File: src/rtl/dff_edge_debouncer.sv
// Two-flop synchronizer followed by a stability-count debouncer.
// Produces a clean level q plus registered single-cycle rise/fall pulses.
module dff_edge_debouncer #(
   parameter int STABLE = 4,
   parameter int CW     = 3
) (
   input  logic clk,
   input  logic clr,
   input  logic din,
   input  logic en,
   output logic q,
   output logic rise,
   output logic fall,
   output logic busy
);

   // Handshake: none. Every input is sampled on each rising clk edge; en
   // qualifies only the debounce state, never the synchronizer.

   typedef enum logic {
      IDLE  = 1'b0,
      COUNT = 1'b1
   } state_t;

   localparam logic [CW-1:0] CNT_LAST = CW'(STABLE - 1);

   state_t        state_q, state_d;
   logic [CW-1:0] cnt_q, cnt_d;
   logic          s1_q, s2_q;
   logic          q_q, q_d;
   logic          rise_q, rise_d;
   logic          fall_q, fall_d;

   // Only s1_q may go metastable; nothing downstream looks at it.
   always_ff @(posedge clk or posedge clr) begin
      if (clr) begin
         s1_q <= 1'b0;
         s2_q <= 1'b0;
      end else begin
         s1_q <= din;
         s2_q <= s1_q;
      end
   end

   always_comb begin
      state_d = state_q;
      cnt_d   = cnt_q;
      q_d     = q_q;
      rise_d  = 1'b0;
      fall_d  = 1'b0;
      if (en) begin
         case (state_q)
            IDLE: begin
               if (s2_q != q_q) begin
                  if (STABLE == 1) begin
                     q_d    = s2_q;
                     rise_d = s2_q;
                     fall_d = ~s2_q;
                  end else begin
                     state_d = COUNT;
                     cnt_d   = CW'(1);
                  end
               end else begin
                  cnt_d = '0;
               end
            end
            COUNT: begin
               if (s2_q == q_q) begin
                  state_d = IDLE;
                  cnt_d   = '0;
               end else if (cnt_q == CNT_LAST) begin
                  q_d     = s2_q;
                  rise_d  = s2_q;
                  fall_d  = ~s2_q;
                  cnt_d   = '0;
                  state_d = IDLE;
               end else begin
                  cnt_d = cnt_q + 1'b1;
               end
            end
            default: begin
               state_d = IDLE;
               cnt_d   = '0;
            end
         endcase
      end
   end

   always_ff @(posedge clk or posedge clr) begin
      if (clr) begin
         state_q <= IDLE;
         cnt_q   <= '0;
         q_q     <= 1'b0;
         rise_q  <= 1'b0;
         fall_q  <= 1'b0;
      end else begin
         state_q <= state_d;
         cnt_q   <= cnt_d;
         q_q     <= q_d;
         rise_q  <= rise_d;
         fall_q  <= fall_d;
      end
   end

   // busy is the externally visible FSM state: high exactly in COUNT.
   assign busy = (state_q == COUNT);
   assign q    = q_q;
   assign rise = rise_q;
   assign fall = fall_q;

endmodule
File: config.mk
export PLATFORM = ihp-sg13g2
export DESIGN_NAME = dff_edge_debouncer
export DESIGN_NICKNAME = d
export VERILOG_FILES = /design/src/rtl/dff_edge_debouncer.sv
export SDC_FILE = /design/constraint.sdc
export NUM_CORES = 1
export LEC_CHECK = 0
export BUFFER_PORTS_ARGS = -buffer_cell sg13g2_buf_1
export CAP_MARGIN = 25
export CELL_PAD_IN_SITES_DETAIL_PLACEMENT = 1
export CELL_PAD_IN_SITES_GLOBAL_PLACEMENT = 2
export CORE_AREA = 20 20 83 86
export CTS_BUF_LIST = sg13g2_buf_8
export CTS_CLUSTER_DIAMETER = 40
export DETAILED_ROUTE_END_ITERATION = 10
export DIE_AREA = 0 0 103 106
export PLACE_DENSITY_LB_ADDON = 0.3
export SLEW_MARGIN = 20
export SYNTH_ARGS = -nofsm -noshare
export SYNTH_HDL_FRONTEND = slang
export SYNTH_SLANG_ARGS = --single-unit
File: constraint.sdc
create_clock -name clk -period 1.15 [get_ports clk]
set_input_delay 0.115 -clock clk [delete_from_list [all_inputs] [get_ports clk]]
set_output_delay 0.115 -clock clk [all_outputs]
set_load 0.005 [all_outputs]
File: ihp-sg13g2_excerpts/config.mk
# From ihp-sg13g2/config.mk (excerpt)
# The design's config.mk overrides what is set with ?=.
export DONT_USE_CELLS += \
sg13g2_lgcp_1 \
sg13g2_sighold \
sg13g2_slgcp_1 \
sg13g2_dfrbp_2
export IO_PLACER_V ?= Metal2
export IO_PLACER_H ?= Metal3
export MIN_ROUTING_LAYER    ?= Metal2
export MAX_ROUTING_LAYER    ?= Metal5
File: ihp-sg13g2_excerpts/tech.lef
# From ihp-sg13g2/lef/sg13g2_tech.lef (excerpt)
LAYER Metal1
  TYPE ROUTING ;
  DIRECTION HORIZONTAL ;
  PITCH 0.42 ;
  WIDTH 0.16 ;
END Metal1
LAYER Metal2
  TYPE ROUTING ;
  DIRECTION VERTICAL ;
  PITCH 0.48 ;
  WIDTH 0.20 ;
END Metal2
LAYER Metal3
  TYPE ROUTING ;
  DIRECTION HORIZONTAL ;
  PITCH 0.42 ;
  WIDTH 0.20 ;
END Metal3
LAYER Metal4
  TYPE ROUTING ;
  DIRECTION VERTICAL ;
  PITCH 0.48 ;
  WIDTH 0.20 ;
END Metal4
LAYER Metal5
  TYPE ROUTING ;
  DIRECTION HORIZONTAL ;
  PITCH 0.42 ;
  WIDTH 0.20 ;
END Metal5
# From ihp-sg13g2/lef/sg13g2_stdcell.lef (excerpt)
SITE CoreSite
  CLASS CORE ;
  SIZE 0.48 BY 3.78 ;
END CoreSite
File: ihp-sg13g2_excerpts/setRC.tcl
# From ihp-sg13g2/setRC.tcl (excerpt)
# Resistance in kohm and capacitance in pF, per um of wire. Final timing uses extracted values instead.
set_layer_rc -layer Metal2 -resistance 2.53519E-03 -capacitance 1.69121E-04
set_layer_rc -layer Metal3 -resistance 1.54329E-03 -capacitance 1.82832E-04
set_layer_rc -layer Metal4 -resistance 6.31424E-04 -capacitance 1.66454E-04
set_layer_rc -layer Metal5 -resistance 6.84051E-04 -capacitance 8.57431E-05
set_wire_rc -signal -resistance 2.07259E-03 -capacitance 1.73072E-04
set_wire_rc -clock -resistance 2.48603E-03 -capacitance 1.44812E-04
File: ihp-sg13g2_excerpts/cells.lib
/* Excerpt of the cell library that the flow read, with its values unchanged. Cells: for some kinds
   of gate, the type with the most total area after synthesis (run 1). It also covers part of the
   worst setup path after layout (run 1). Delay tables are given for some arcs of that path, cut to
   the rows and columns near its slews and loads. Of an arc's conditions, only those that set its
   delay on the path are kept. Other cells, attributes and tables are omitted. */
/* ihp-sg13g2/lib/sg13g2_stdcell_typ_1p20V_25C.lib */
library (sg13g2_stdcell_typ_1p20V_25C) {
  delay_model : table_lookup;
  capacitive_load_unit (1,pf);
  leakage_power_unit : "1pW";
  time_unit : "1ns";
  voltage_unit : "1V";
  input_threshold_pct_fall : 50;
  input_threshold_pct_rise : 50;
  nom_temperature : 25;
  nom_voltage : 1.2;
  output_threshold_pct_fall : 50;
  output_threshold_pct_rise : 50;
  slew_lower_threshold_pct_fall : 20;
  slew_lower_threshold_pct_rise : 20;
  slew_upper_threshold_pct_fall : 80;
  slew_upper_threshold_pct_rise : 80;
  operating_conditions (sg13g2_stdcell_typ_1p20V_25C) {
    process : 1;
    temperature : 25;
    voltage : 1.2;
  }
  lu_table_template (TIMING_DELAY_7x7ds1) {
    variable_1 : input_net_transition;
    variable_2 : total_output_net_capacitance;
  }
  cell (sg13g2_dfrbpq_1) {
    area : 48.9888;
    cell_leakage_power : 510.516;
    pin (Q) {
      direction : "output";
      function : "IQ";
      timing () {
        related_pin : "CLK";
        timing_sense : non_unate;
        timing_type : rising_edge;
        cell_rise (TIMING_DELAY_7x7ds1) {
          index_1 ("0.0186, 0.0966");
          index_2 ("0.001, 0.0234");
          values ( \
            "0.156312, 0.221556", \
            "0.193883, 0.259702" \
          );
        }
      }
    }
    pin (CLK) {
      direction : "input";
      capacitance : 0.00276968;
    }
    pin (D) {
      direction : "input";
      capacitance : 0.00141962;
    }
    pin (RESET_B) {
      direction : "input";
      capacitance : 0.00508666;
    }
    ff (IQ,IQN) {
      clear : "RESET_B'";
      clocked_on : "CLK";
      next_state : "D";
    }
  }
  cell (sg13g2_inv_1) {
    area : 5.4432;
    cell_leakage_power : 63.0032;
    pin (Y) {
      direction : "output";
      function : "!(A)";
    }
    pin (A) {
      direction : "input";
      capacitance : 0.00286745;
    }
  }
  cell (sg13g2_mux2_1) {
    area : 18.144;
    pin (X) {
      direction : "output";
      function : "(!S*A0)+(S*A1)";
      timing () {
        related_pin : "S";
        timing_sense : negative_unate;
        timing_type : combinational;
        when : "(A0 * !A1)";
        cell_fall (TIMING_DELAY_7x7ds1) {
          index_1 ("0.0186, 0.0966, 0.174");
          index_2 ("0.001, 0.0234");
          values ( \
            "0.138607, 0.204684", \
            "0.171992, 0.237997", \
            "0.193266, 0.259153" \
          );
        }
      }
    }
    pin (A0) {
      direction : "input";
      capacitance : 0.00278055;
    }
    pin (A1) {
      direction : "input";
      capacitance : 0.00288461;
    }
    pin (S) {
      direction : "input";
      capacitance : 0.00505031;
    }
  }
  cell (sg13g2_nand4_1) {
    area : 10.8864;
    pin (Y) {
      direction : "output";
      function : "!(A*B*C*D)";
      timing () {
        related_pin : "C";
        timing_sense : negative_unate;
        timing_type : combinational;
        cell_fall (TIMING_DELAY_7x7ds1) {
          index_1 ("0.0186, 0.0966");
          index_2 ("0.001, 0.0234, 0.039");
          values ( \
            "0.0791897, 0.257114, 0.379621", \
            "0.10484, 0.287102, 0.410026" \
          );
        }
      }
    }
    pin (A) {
      direction : "input";
      capacitance : 0.00287103;
    }
    pin (B) {
      direction : "input";
      capacitance : 0.00301034;
    }
    pin (C) {
      direction : "input";
      capacitance : 0.00302907;
    }
    pin (D) {
      direction : "input";
      capacitance : 0.00299934;
    }
  }
  cell (sg13g2_nor2_2) {
    area : 10.8864;
    pin (Y) {
      direction : "output";
      function : "!(A+B)";
      timing () {
        related_pin : "B";
        timing_sense : negative_unate;
        timing_type : combinational;
        cell_rise (TIMING_DELAY_7x7ds1) {
          index_1 ("0.0186, 0.0966, 0.174");
          index_2 ("0.001, 0.0234, 0.039");
          values ( \
            "0.0310609, 0.0993172, 0.144975", \
            "0.0515849, 0.133242, 0.179925", \
            "0.062146, 0.161613, 0.212425" \
          );
        }
      }
    }
    pin (A) {
      direction : "input";
      capacitance : 0.00580332;
    }
    pin (B) {
      direction : "input";
      capacitance : 0.00560432;
    }
  }
  cell (sg13g2_o21ai_1) {
    area : 9.072;
    cell_leakage_power : 126.64;
    pin (Y) {
      direction : "output";
      function : "!((A1+A2)*B1)";
    }
    pin (A1) {
      direction : "input";
      capacitance : 0.00337155;
    }
    pin (A2) {
      direction : "input";
      capacitance : 0.0033406;
    }
    pin (B1) {
      direction : "input";
      capacitance : 0.00320963;
    }
  }
}
Word level (Yosys, flattened, before mapping) --
Index checks and enable logic that the tools add are counted.
Storage, ports and cells: bits in registers 9, output and inout port bits 4, logic and storage cells 31
Cells by class: add/sub/neg operators 1, equal/unequal tests 3, muxes and demuxes 16, bitwise logic cells 3, reductions and logical operators 1
Operator list (number):
- $mux 1 | 12
- $mux 3 | 2
- $pmux 3 s2 | 1
- $reduce_and 4->1 | 1
- $add 3x1->3 const B | 1
- $eq 3x2->1 const B | 1
- $not 1->1 | 3
- $pmux 1 s2 | 1
- $eq 1x1->1 | 1
- $ne 1x1->1 | 1

Depth between registers and ports, before layout --
Gate-level depths: netlist (run 1).
depth in word-level cells 5, gate-level depth with buffers 3

Worst setup path before layout (run 1) --
Ideal clock, no wire load.
kind reg-to-reg, start point register cnt_q[0], end point register q_q (netlist: q), data arrival time 0.604 ns, required time 1.028 ns, slack 0.424 ns, cell stages (with the launch flop) 4, period minus slack after synthesis 0.726 ns, cell sequence dfrbpq_1 -> nand4_1 -> nor2_2 -> mux2_1
On the way: cells in the longest elaborated chain, start to end 2
Ends and longest elaborated chain:
- start, declared | line 28 | logic [CW-1:0] cnt_q, cnt_d;
- start signal, assigned | line 98 | cnt_q <= cnt_d;
- $eq 3x2->1 | line 71 | end else if (cnt_q == CNT_LAST) begin
- $reduce_and 4->1 (no source line)
- end signal, assigned | line 99 | q_q <= q_d;
- end, declared | line 30 | logic q_q, q_d;
No other way between the ends. A chain may end at the register's enable or synchronous reset.

Worst setup path after layout (run 1) --
Same ends and word-level chain as after synthesis.

The excerpt's cells in the synthesized netlist (run 1) --
Instances and area:
- dfrbpq_1 | number 9, area of all instances 440.9 µm²
- o21ai_1 | number 3, area of all instances 27.2 µm²
- inv_1 | number 4, area of all instances 21.8 µm²
- mux2_1 | number 1, area of all instances 18.1 µm²
- nand4_1 | number 1, area of all instances 10.9 µm²
- nor2_2 | number 1, area of all instances 10.9 µm²
- other types (10) | number 13, area of all instances 132.5 µm²
- total | number 32, area of all instances 662.3 µm²

Cell delays on the worst setup path of the routed design (run 1) --
Extracted parasitics: loads include the wires, and delays are computed at the effective capacitance, not at the whole load.
Launch: kind reg-to-reg, launch clock arrival 0.1201 ns
Arc by arc:
- dfrbpq_1 | pins CLK to Q, edge in and out rise to rise, input wire delay 0.0000 ns, input transition 0.0226 ns, fanout 5, load capacitance 0.0213 pF, cell delay 0.2172 ns, output arrival 0.3373 ns
- nand4_1 | pins C to Y, edge in and out rise to fall, input wire delay 0.0004 ns, input transition 0.0936 ns, fanout 2, load capacitance 0.0092 pF, cell delay 0.1704 ns, output arrival 0.5081 ns
- nor2_2 | pins B to Y, edge in and out fall to rise, input wire delay 0.0000 ns, input transition 0.1487 ns, fanout 3, load capacitance 0.0133 pF, cell delay 0.1099 ns, output arrival 0.6180 ns
- mux2_1 | pins S to X, edge in and out rise to fall, input wire delay 0.0002 ns, input transition 0.0902 ns, fanout 1, load capacitance 0.0019 pF, cell delay 0.1720 ns, output arrival 0.7901 ns
At the end point: data arrival time 0.7901 ns, required time 1.1554 ns, slack 0.3653 ns

==> reports/qor.yml, run 1 <==
gp_congestion: 0.481
cts_setup_buffers: 0
p_per_area_nw_per_um2: 1120
core_region_area_um2: 3770
endpoint_kind: "flop"
fmax_ghz: 1.27
crit_type: "flop to flop"
nWellTaps: 0
status: "completed"
synth_xor_area_share_pct: 2.19
crit_path_start_kind: "flop"
tns_ns: 0
multiInputGateArea_um2: 200
cts_resized: 0
synth_comb_area_leader: "simple AND/OR/NAND/NOR gates"
rsz0062_at_grt: "false"
start_util_pct: 17.5
clkLatencyLatePin_ns: 0.12
diodes: 0
grt_pass1_vias: 253
post-route-min-period_ns: 0.785
final_max_slew_viol_count: 0
n_fill_cell: 280
yosysUniqueCellTypes: 16
syn_area_um2: 662
global_route.usage.metal2_pct: 3.40
drv_fanout: 0
grt_max_degree: 9
fin_skew_ns: 0.00172
synth_compound_area_share_pct: 6.85
grtUsagemetal3_pct: 2.53
drive_gt1_share_pct: 11.4
synth_simple_gate_area_share_pct: 15.3
final_antenna_net_count: 0
tritoncts: "done"
fin_crit_sh_pct: 68.2
ctsHoldBuffers: 0
die_area_um2: 10900
drt_iter0_drc: 4
area_delta_synth_final_pct: 20.3
final_cell_mix: "9 x dfrbpq_1, 8 x buf_1, 5 x inv_1"
maxCapViolCount: 0
yosysSeqAreaShare_pct: 66.6
worstHoldPathType: "primary input to flop"
vdd_drop_max_uv: 1810
path_max_fanout: 5
drtPass1Iterations: 4
post-dp-hpwl_um: 776
top_usage_layer: "Metal2"
io_pins: 8
viasPerCell: 5.61
grt_pass1_wl_um: 1570
wire_per_inst_um: 21.9
yosysWarningCount: 1
htree_levels: 1
ff_latch_area_um2: 441
drc: 0
clk_pin_slew_worst_paths_ns: 0.02
globalRouteOverflowTotal: 0
num_rows: 16
fin_nets: 49
die_h_um: 106
port_buffers: 7
dr_total_vias: 247
power_w: 0.000893
use_metal4_pct: 0
required_ns: 1.16
die_x_um: 103
syn_inst: 32
p_leak_nw: 186
cts.sinks: 9
final_common_cell: "dfrbpq_1"
arrival_ns: 0.79
synth_seq_cells: 9
numCtsBuffers: 3
max_slew_margin_pct: 94.0
setup_viol: 0
synth.avg_cell_area_um2: 20.7
hold_violations: 0
synth.area.mux_share_pct: 5.75
clockBufferDepth: 2
syn_nets: 36
wl_um: 964
antenna_found_initial: 0
grt_util_all_layers_pct: 1.45
worst_slew_pin_slew_ns: 0.150
root_buffer: "buf_8"
critical path: stages, from the launching register on:
cell and delay (ns):
dfrbpq_1 0.22, nand4_1 0.17, nor2_2 0.11, mux2_1 0.17
final timing paths:
path                                       from        endpoint  slack, ns  cells after the start
max                        cnt_q[0]$_DFFE_PP0P_   q$_DFFE_PP0P_       0.37                      3
max in group asynchronous                   clr  rise$_DFF_PP0_       0.67                      3
max reg2reg                cnt_q[0]$_DFFE_PP0P_   q$_DFFE_PP0P_       0.37                      3
min in group asynchronous                   clr  s1_q$_DFF_PP0_       0.31                      2
min reg2reg                      s1_q$_DFF_PP0_  s2_q$_DFF_PP0_       0.19                      0
min                                         din  s1_q$_DFF_PP0_       0.07                      1
final cells by class:
| cell class | instances | area share [%] |
|---|---|---|
| clock inverters | 1 | 0.683 |
| flip-flops and latches | 9 | 55.4 |
| clock buffers | 3 | 8.88 |
| multi-input cells | 19 | 25.1 |
| inverters | 4 | 2.73 |
| repair buffers | 8 | 7.29 |
routing by layer:
| layer | share of wire [%] | wire length, µm | vias up |
|---|---|---|---|
| Metal1 | - | - | 141 |
| Metal2 | 55 | 535 | 106 |
| Metal3 | 45 | 429 | 0 |
| Metal4 | 0 | 0 | 0 |
| Metal5 | 0 | 0 | - |
cells by family (layout without fill, tap and decap cells):
logic type | after synthesis | after routing
XOR/XNOR | 1 | 1
flip-flops | 9 | 9
multiplexers | 2 | 2
AND/OR/NAND/NOR | 11 | 11
buffers and inverters | 4 | 16
AO/OA/AOI/OAI | 5 | 5
where the power goes:
part,internal [W],switching (W)
registers,0.000491,0.0000344
clock network,0.000194,0.0000782
logic,0.0000496,0.0000455
metrics by stage:
stage	utilization, %	hold slack [ns]	setup WS [ns]	instance area (µm²)	std cells
6_report	21.1	0.0729	0.365	797	44
5_1_grt	21.1	0.0676	0.307	797	44
4_1_cts	21.1	0.0704	0.353	797	44
3_5_place_dp	19.1	0.185	0.333	720	40
3_3_place_gp	19.1	0.185	0.331	720	40
2_1_floorplan	-	0.147	0.424	662	32
cell usage after synthesis:
| cell | n | share of area (%) |
|---|---|---|
| a21oi_1 | 2 | 2.7 |
| and3_1 | 1 | 1.9 |
| dfrbpq_1 | 9 | 67 |
| inv_1 | 4 | 3.3 |
| mux2_1 | 1 | 2.7 |
| mux2_2 | 1 | 3.0 |
| nand2_1 | 3 | 3.3 |
| nand2b_1 | 1 | 1.4 |
| nand3_1 | 1 | 1.4 |
| nand4_1 | 1 | 1.6 |
| nor2_1 | 1 | 1.1 |
| nor2_2 | 1 | 1.6 |
| nor2b_1 | 1 | 1.4 |
| nor4_1 | 1 | 1.6 |
| o21ai_1 | 3 | 4.1 |
| xor2_1 | 1 | 2.2 |
registers in the layout (all words and copies together) (netlist names):
signal  flops
busy        1
cnt_q       3
s1_q        1
q           1
rise        1
fall        1
s2_q        1
(Power assumes the default switching activity.)
==> inputs of run 2 (changes only) <==
==> constraint.sdc (replaced) <==
create_clock -name clk -period 0.8 [get_ports clk]
set_input_delay 0.08 -clock clk [delete_from_list [all_inputs] [get_ports clk]]
set_output_delay 0.08 -clock clk [all_outputs]
set_load 0.005 [all_outputs]
==> run 2 against run 1 <==
Worst setup slack got worse by 0.31 ns. Critical endpoint unchanged. Critical path depth did not move. Non-clock buffer count rose by 6. Die area did not move. Via count rose by 0.81%. Combinational power rose by 98%. Largest cell class unchanged. Global-route usage rose by 0.087 points. Sequential share of layout area fell by 3.0 points. Critical path type unchanged.
==> reports/qor.yml, run 2 (same netlist as run 1, synthesis figures left out) <==
status: "completed"
dp.cells: 45  # +13%
htree_levels: 1  # unchanged
n_fill_cell: 278  # -0.71%
drtPass1Iterations: 2  # -2
wire_per_inst_um: 20.6  # -5.8%
viasPerCell: 4.98  # -11%
grt_max_degree: 8  # -1
antenna_found_initial: 0  # unchanged
p_seq_share_pct: 55.8  # -3.0 points
final_common_cell: "buf_1"
cts_setup_buffers: 0  # unchanged
nWellTaps: 0  # unchanged
p_per_area_nw_per_um2: 1550  # +38%
p_comb_share_pct: 14.4  # +3.8 points
cts.sinks: 9  # unchanged
metal2Wirelength_um: 554  # +3.6%
num_rows: 16  # unchanged
drc: 0  # unchanged
vdd_drop_max_uv: 6130  # +240%
fin_cells: 50  # +14%
wl_um: 1030  # +7.1%
grt_pass1_wl_um: 1670  # +6.4%
setup_viol: 0  # unchanged
die_h_um: 106  # unchanged
path_max_fanout: 3  # -2
final_max_slew_viol_count: 0  # unchanged
grt_pass1_vias: 273  # +7.9%
worstHoldPathType: "primary input to flop"
top_register: "cnt_q"
worst_slew_pin_slew_ns: 0.183  # +0.0325 ns
worst_slack_ns: 0.0547  # -0.311 ns
clk_pin_slew_worst_paths_ns: 0.02  # about the same
wl_metal4_um: 0  # unchanged
dr_total_vias: 249  # +0.81%
die_area_um2: 10900  # unchanged
core_region_area_um2: 3770  # unchanged
place_ws_ns: 0.0319  # -0.301 ns
clockBufferDepth: 2  # unchanged
required_ns: 0.80  # -0.36 ns
post-dp-hpwl_um: 867  # +12%
numCtsBuffers: 3  # unchanged
drive_gt1_share_pct: 12.0  # +0.64 points
critPathMaxStageDelay_ns: 0.19  # -0.03 ns
area_delta_synth_final_pct: 27.1
drv_fanout: 0  # unchanged
p_leak_nw: 183  # -1.7%
gp_congestion: 0.479  # -0.46%
die_x_um: 103  # unchanged
max_slew_margin_pct: 92.7  # -1.3 points
ctsHoldBuffers: 0  # unchanged
fin_nets: 55  # +12%
maxCapViolCount: 0  # unchanged
fmax_ghz: 1.34  # +5.3%
tns_ns: 0  # unchanged
endpoint_kind: "flop"
power_w: 0.00131  # +46%
clockPowerShare_pct: 29.9  # -0.6 points
cp_cell_sequence: "nand4_1 > nor2_2 > mux2_1"
io_pins: 8  # unchanged
arrival_ns: 0.75  # -0.04 ns
final_cell_mix: "13 x buf_1, 9 x dfrbpq_1, 5 x inv_1"
globalRouteOverflowTotal: 0  # unchanged
drt_iter0_drc: 2  # -2
start_util_pct: 17.5  # unchanged
clkLatencyLatePin_ns: 0.12  # about the same
p_int_w: 0.00107  # +46%
crit_type: "flop to flop"
fin_crit_sh_pct: 93.2  # +25 points
final_antenna_net_count: 0  # unchanged
grt_util_all_layers_pct: 1.54  # +0.087 points
fin_skew_ns: 0.000144  # -0.00158 ns
tritoncts: "done"
cts_resized: 0  # unchanged
whs_ns: 0.0388  # -0.0340 ns
root_buffer: "buf_8"
wl_metal3_um: 477  # +11%
port_buffers: 7  # unchanged
power.switching_w: 0.000232  # +47%
p_sw_share_pct: 17.8  # +0.080 points
diodes: 0  # unchanged
slowest_stage: "dfrbpq_1"
largest_reg_flops: 3  # unchanged
hold_violations: 0  # unchanged
crit_path_start_kind: "flop"
post-route-min-period_ns: 0.745  # -0.0393 ns
-- run 2: changes by cell type in the layout (fill, tap and decap cells not counted), sizes merged --
cell / before / now
buf: 11 / 17
-- run 2: power by group through the flow --
stage	clock (W)	sequential, W	combinational [W]
global route	0.000422	0.000733	0.000219
CTS	0.000403	0.000730	0.000195
global placement	0	0.000737	0.000197
finish	0.000390	0.000728	0.000188
detailed placement	0	0.000735	0.000193
floorplan	0	0.000748	0.0000965
-- run 2: final cells by class --
class,count,area [µm²],share of cell area (%)
timing repair buffer,14,103,12.3
inverter,4,21.8,2.59
multi-input combinational,19,200,23.7
clock buffer,3,70.8,8.41
clock inverter,1,5.44,0.647
sequential,9,441,52.4
-- run 2: final timing paths --
path                                           start                    to  slack, ns  cells after the start
worst min-delay path                             din        s1_q$_DFF_PP0_       0.04                      1
worst max register to register  cnt_q[1]$_DFFE_PP0P_         q$_DFFE_PP0P_       0.05                      3
min in group asynchronous                        clr        s1_q$_DFF_PP0_       0.30                      2
max in group asynchronous                        clr  cnt_q[1]$_DFFE_PP0P_       0.37                      3
worst min register to register        s1_q$_DFF_PP0_        s2_q$_DFF_PP0_       0.19                      0
worst max-delay path            cnt_q[1]$_DFFE_PP0P_         q$_DFFE_PP0P_       0.05                      3
-- run 2: critical path: cells and delay by family, from the launching register on --
| family | cells | cell delay, ns |
|---|---|---|
| and+or+nand+nor | 2 | 0.26 |
| muxes | 1 | 0.17 |
| DFF | 1 | 0.19 |
-- run 2: per-layer routing --
metal / share of wire [%] / GRT usage [%] / vias up
Metal5: 0 / 0 / -
Metal4: 0 / 0 / 0
Metal1: - / - / 151
Metal3: 46 / 2.83 / 0
Metal2: 54 / 3.40 / 98
-- run 2: per-stage QoR --
stage / cell area (µm²) / utilization (%)
global route: 842 / 22.3
detailed placement: 758 / 20.1
finish: 842 / 22.3
CTS: 835 / 22.1
global placement: 758 / 20.1
floorplan: 662 / -
==> inputs of run 3 (changes only) <==
--- a/config.mk
+++ b/config.mk
@@ -9,11 +9,11 @@
 export CAP_MARGIN = 25
 export CELL_PAD_IN_SITES_DETAIL_PLACEMENT = 1
 export CELL_PAD_IN_SITES_GLOBAL_PLACEMENT = 2
-export CORE_AREA = 20 20 83 86
+export CORE_AREA = 18 18 81 84
 export CTS_BUF_LIST = sg13g2_buf_8
 export CTS_CLUSTER_DIAMETER = 40
 export DETAILED_ROUTE_END_ITERATION = 10
-export DIE_AREA = 0 0 103 106
+export DIE_AREA = 0 0 99 102
 export PLACE_DENSITY_LB_ADDON = 0.3
 export SLEW_MARGIN = 20
 export SYNTH_ARGS = -nofsm -noshare
==> run 3 against run 2 <==
Critical path type unchanged. Total power grew 2.6%. Register-to-register slack got worse by 0.02 ns. Clock power barely moved. Highest routed layer is now Metal4. Via count up 14%. Routed wire length up 16%.
==> reports/qor.yml, run 3 (same netlist as run 1, synthesis figures left out) <==
final_cell_mix: "15 x buf_1, 5 x inv_1, 5 x dfrbpq_1"
rsz0062_at_grt: "true"
fmax_ghz: 1.31  # -2.3%
worst_slew_pin_slew_ns: 0.160  # -0.0225 ns
drt_iter0_drc: 38  # +36
start_util_pct: 16.5  # -1.0 points
worstHoldPathType: "primary input to flop"
maxCapViolCount: 0  # unchanged
drive_gt1_share_pct: 19.2  # +7.2 points
globalRouteOverflowTotal: 0  # unchanged
wl_um: 1190  # +16%
num_rows: 17  # +1
clkLatencyLatePin_ns: 0.12  # about the same
grt_pass1_vias: 299  # +9.5%
fin_nets: 57  # +3.6%
top_register: "cnt_q"
grt_pass1_wl_um: 1970  # +18%
multiInputGateArea_um2: 200  # unchanged
diodes: 0  # unchanged
io_pins: 8  # unchanged
grt_max_degree: 7  # -1
grt_util_all_layers_pct: 2.00  # +0.46 points
final_common_cell: "buf_1"
fin_crit_sh_pct: 95.4  # +2.2 points
status: "completed"
clockBufferDepth: 2  # unchanged
worst_slack_ns: 0.0369  # -0.0178 ns
setup_viol: 0  # unchanged
crit_path_start_kind: "flop"
tns_ns: 0  # unchanged
endpoint_kind: "flop"
largest_reg_flops: 3  # unchanged
antenna_found_initial: 0  # unchanged
place_ws_ns: 0.00282  # -0.0291 ns
required_ns: 0.80  # about the same
port_buffers: 7  # unchanged
cts.sinks: 9  # unchanged
die_area_um2: 10100  # -7.5%
path_max_fanout: 3  # unchanged
core_region_area_um2: 4010  # +6.2%
htree_levels: 1  # unchanged
root_buffer: "buf_8"
final_antenna_net_count: 0  # unchanged
placed_cell_area_um2: 751  # -0.96%
metal2Wirelength_um: 754  # +36%
tritoncts: "done"
fin_skew_ns: 0.000588  # +0.000444 ns
final_max_slew_viol_count: 0  # unchanged
viasPerCell: 5.44  # +9.3%
fin_util_pct: 21.5  # -0.77 points
post-route-min-period_ns: 0.763  # +0.0178 ns
die_x_um: 99  # -3.9%
vdd_drop_max_uv: 4530  # -26%
ctsHoldBuffers: 0  # unchanged
clk_pin_slew_worst_paths_ns: 0.02  # about the same
hold_violations: 0  # unchanged
post-dp-hpwl_um: 934  # +7.7%
wl_metal4_um: 10  # +10 µm
ff_latch_area_um2: 448  # +1.6%
postLayoutCellArea_um2: 864  # +2.6%
wire_per_inst_um: 22.9  # +11%
max_slew_margin_pct: 93.6  # +0.90 points
drv_fanout: 0  # unchanged
crit_type: "flop to flop"
p_leak_nw: 196  # +7.2%
p_per_area_nw_per_um2: 1550  # about the same
drc: 0  # unchanged
wl_metal3_um: 428  # -10%
gp_congestion: 0.451  # -5.8%
n_fill_cell: 304  # +9.4%
numCtsBuffers: 3  # unchanged
area_delta_synth_final_pct: 30.4
dr_total_vias: 283  # +14%
drtPass1Iterations: 3  # +1
arrival_ns: 0.77  # +0.02 ns
die_h_um: 102  # -3.8%
nWellTaps: 0  # unchanged
[run 3: path summary, 6_finish.rpt]
kind,startpoint,end,slack [ns],cells past startpoint
worst max-delay path,cnt_q[1]$_DFFE_PP0P_,q$_DFFE_PP0P_,0.04,3
worst min-delay path,din,s1_q$_DFF_PP0_,0.04,1
worst max register to register,cnt_q[1]$_DFFE_PP0P_,q$_DFFE_PP0P_,0.04,3
worst min register to register,s1_q$_DFF_PP0_,s2_q$_DFF_PP0_,0.19,0
max in group asynchronous,clr,busy$_DFFE_PP0P_,0.41,3
min in group asynchronous,clr,s2_q$_DFF_PP0_,0.21,2
[run 3: through the flow]
step | power [W] | cells | hold slack [ns]
5_1_grt | 0.00141 | 52 | 0.0286
3_5_place_dp | 0.000931 | 44 | 0.166
6_report | 0.00134 | 52 | 0.0374
3_3_place_gp | 0.000930 | 44 | 0.164
4_1_cts | 0.00133 | 48 | 0.0341
2_1_floorplan | 0.000844 | 32 | 0.112
[run 3: critical path, cell delays in order, from the launching register on]
cell and delay, ns:
dfrbpq_2 0.18, nand4_1 0.17, nor2_2 0.12, mux2_1 0.17
[run 3: timing repair]
action	in CTS	in global routing
setup buffers	0	4
pin swaps	1	3
endpoints found under the setup margin	1	3
gates resized for setup	0	4
[run 3: power by group]
group,internal (W),switching [W]
combinational,0.0000990,0.000111
clock,0.000279,0.000112
sequential,0.000716,0.0000236
total,0.00109,0.000246
[run 3: routing by layer]
layer   GRT usage [%]  share of wire, %
Metal2           5.50                63
Metal3           2.79                36
Metal4              0              0.84
Metal5              0                 0
[run 3: cell type report]
type | instances | area share, %
inverters | 4 | 2.52
clock buffers | 3 | 8.19
flip-flops and latches | 9 | 51.9
repair buffers | 16 | 13.7
clock inverters | 1 | 0.630
multi-input cells | 19 | 23.1
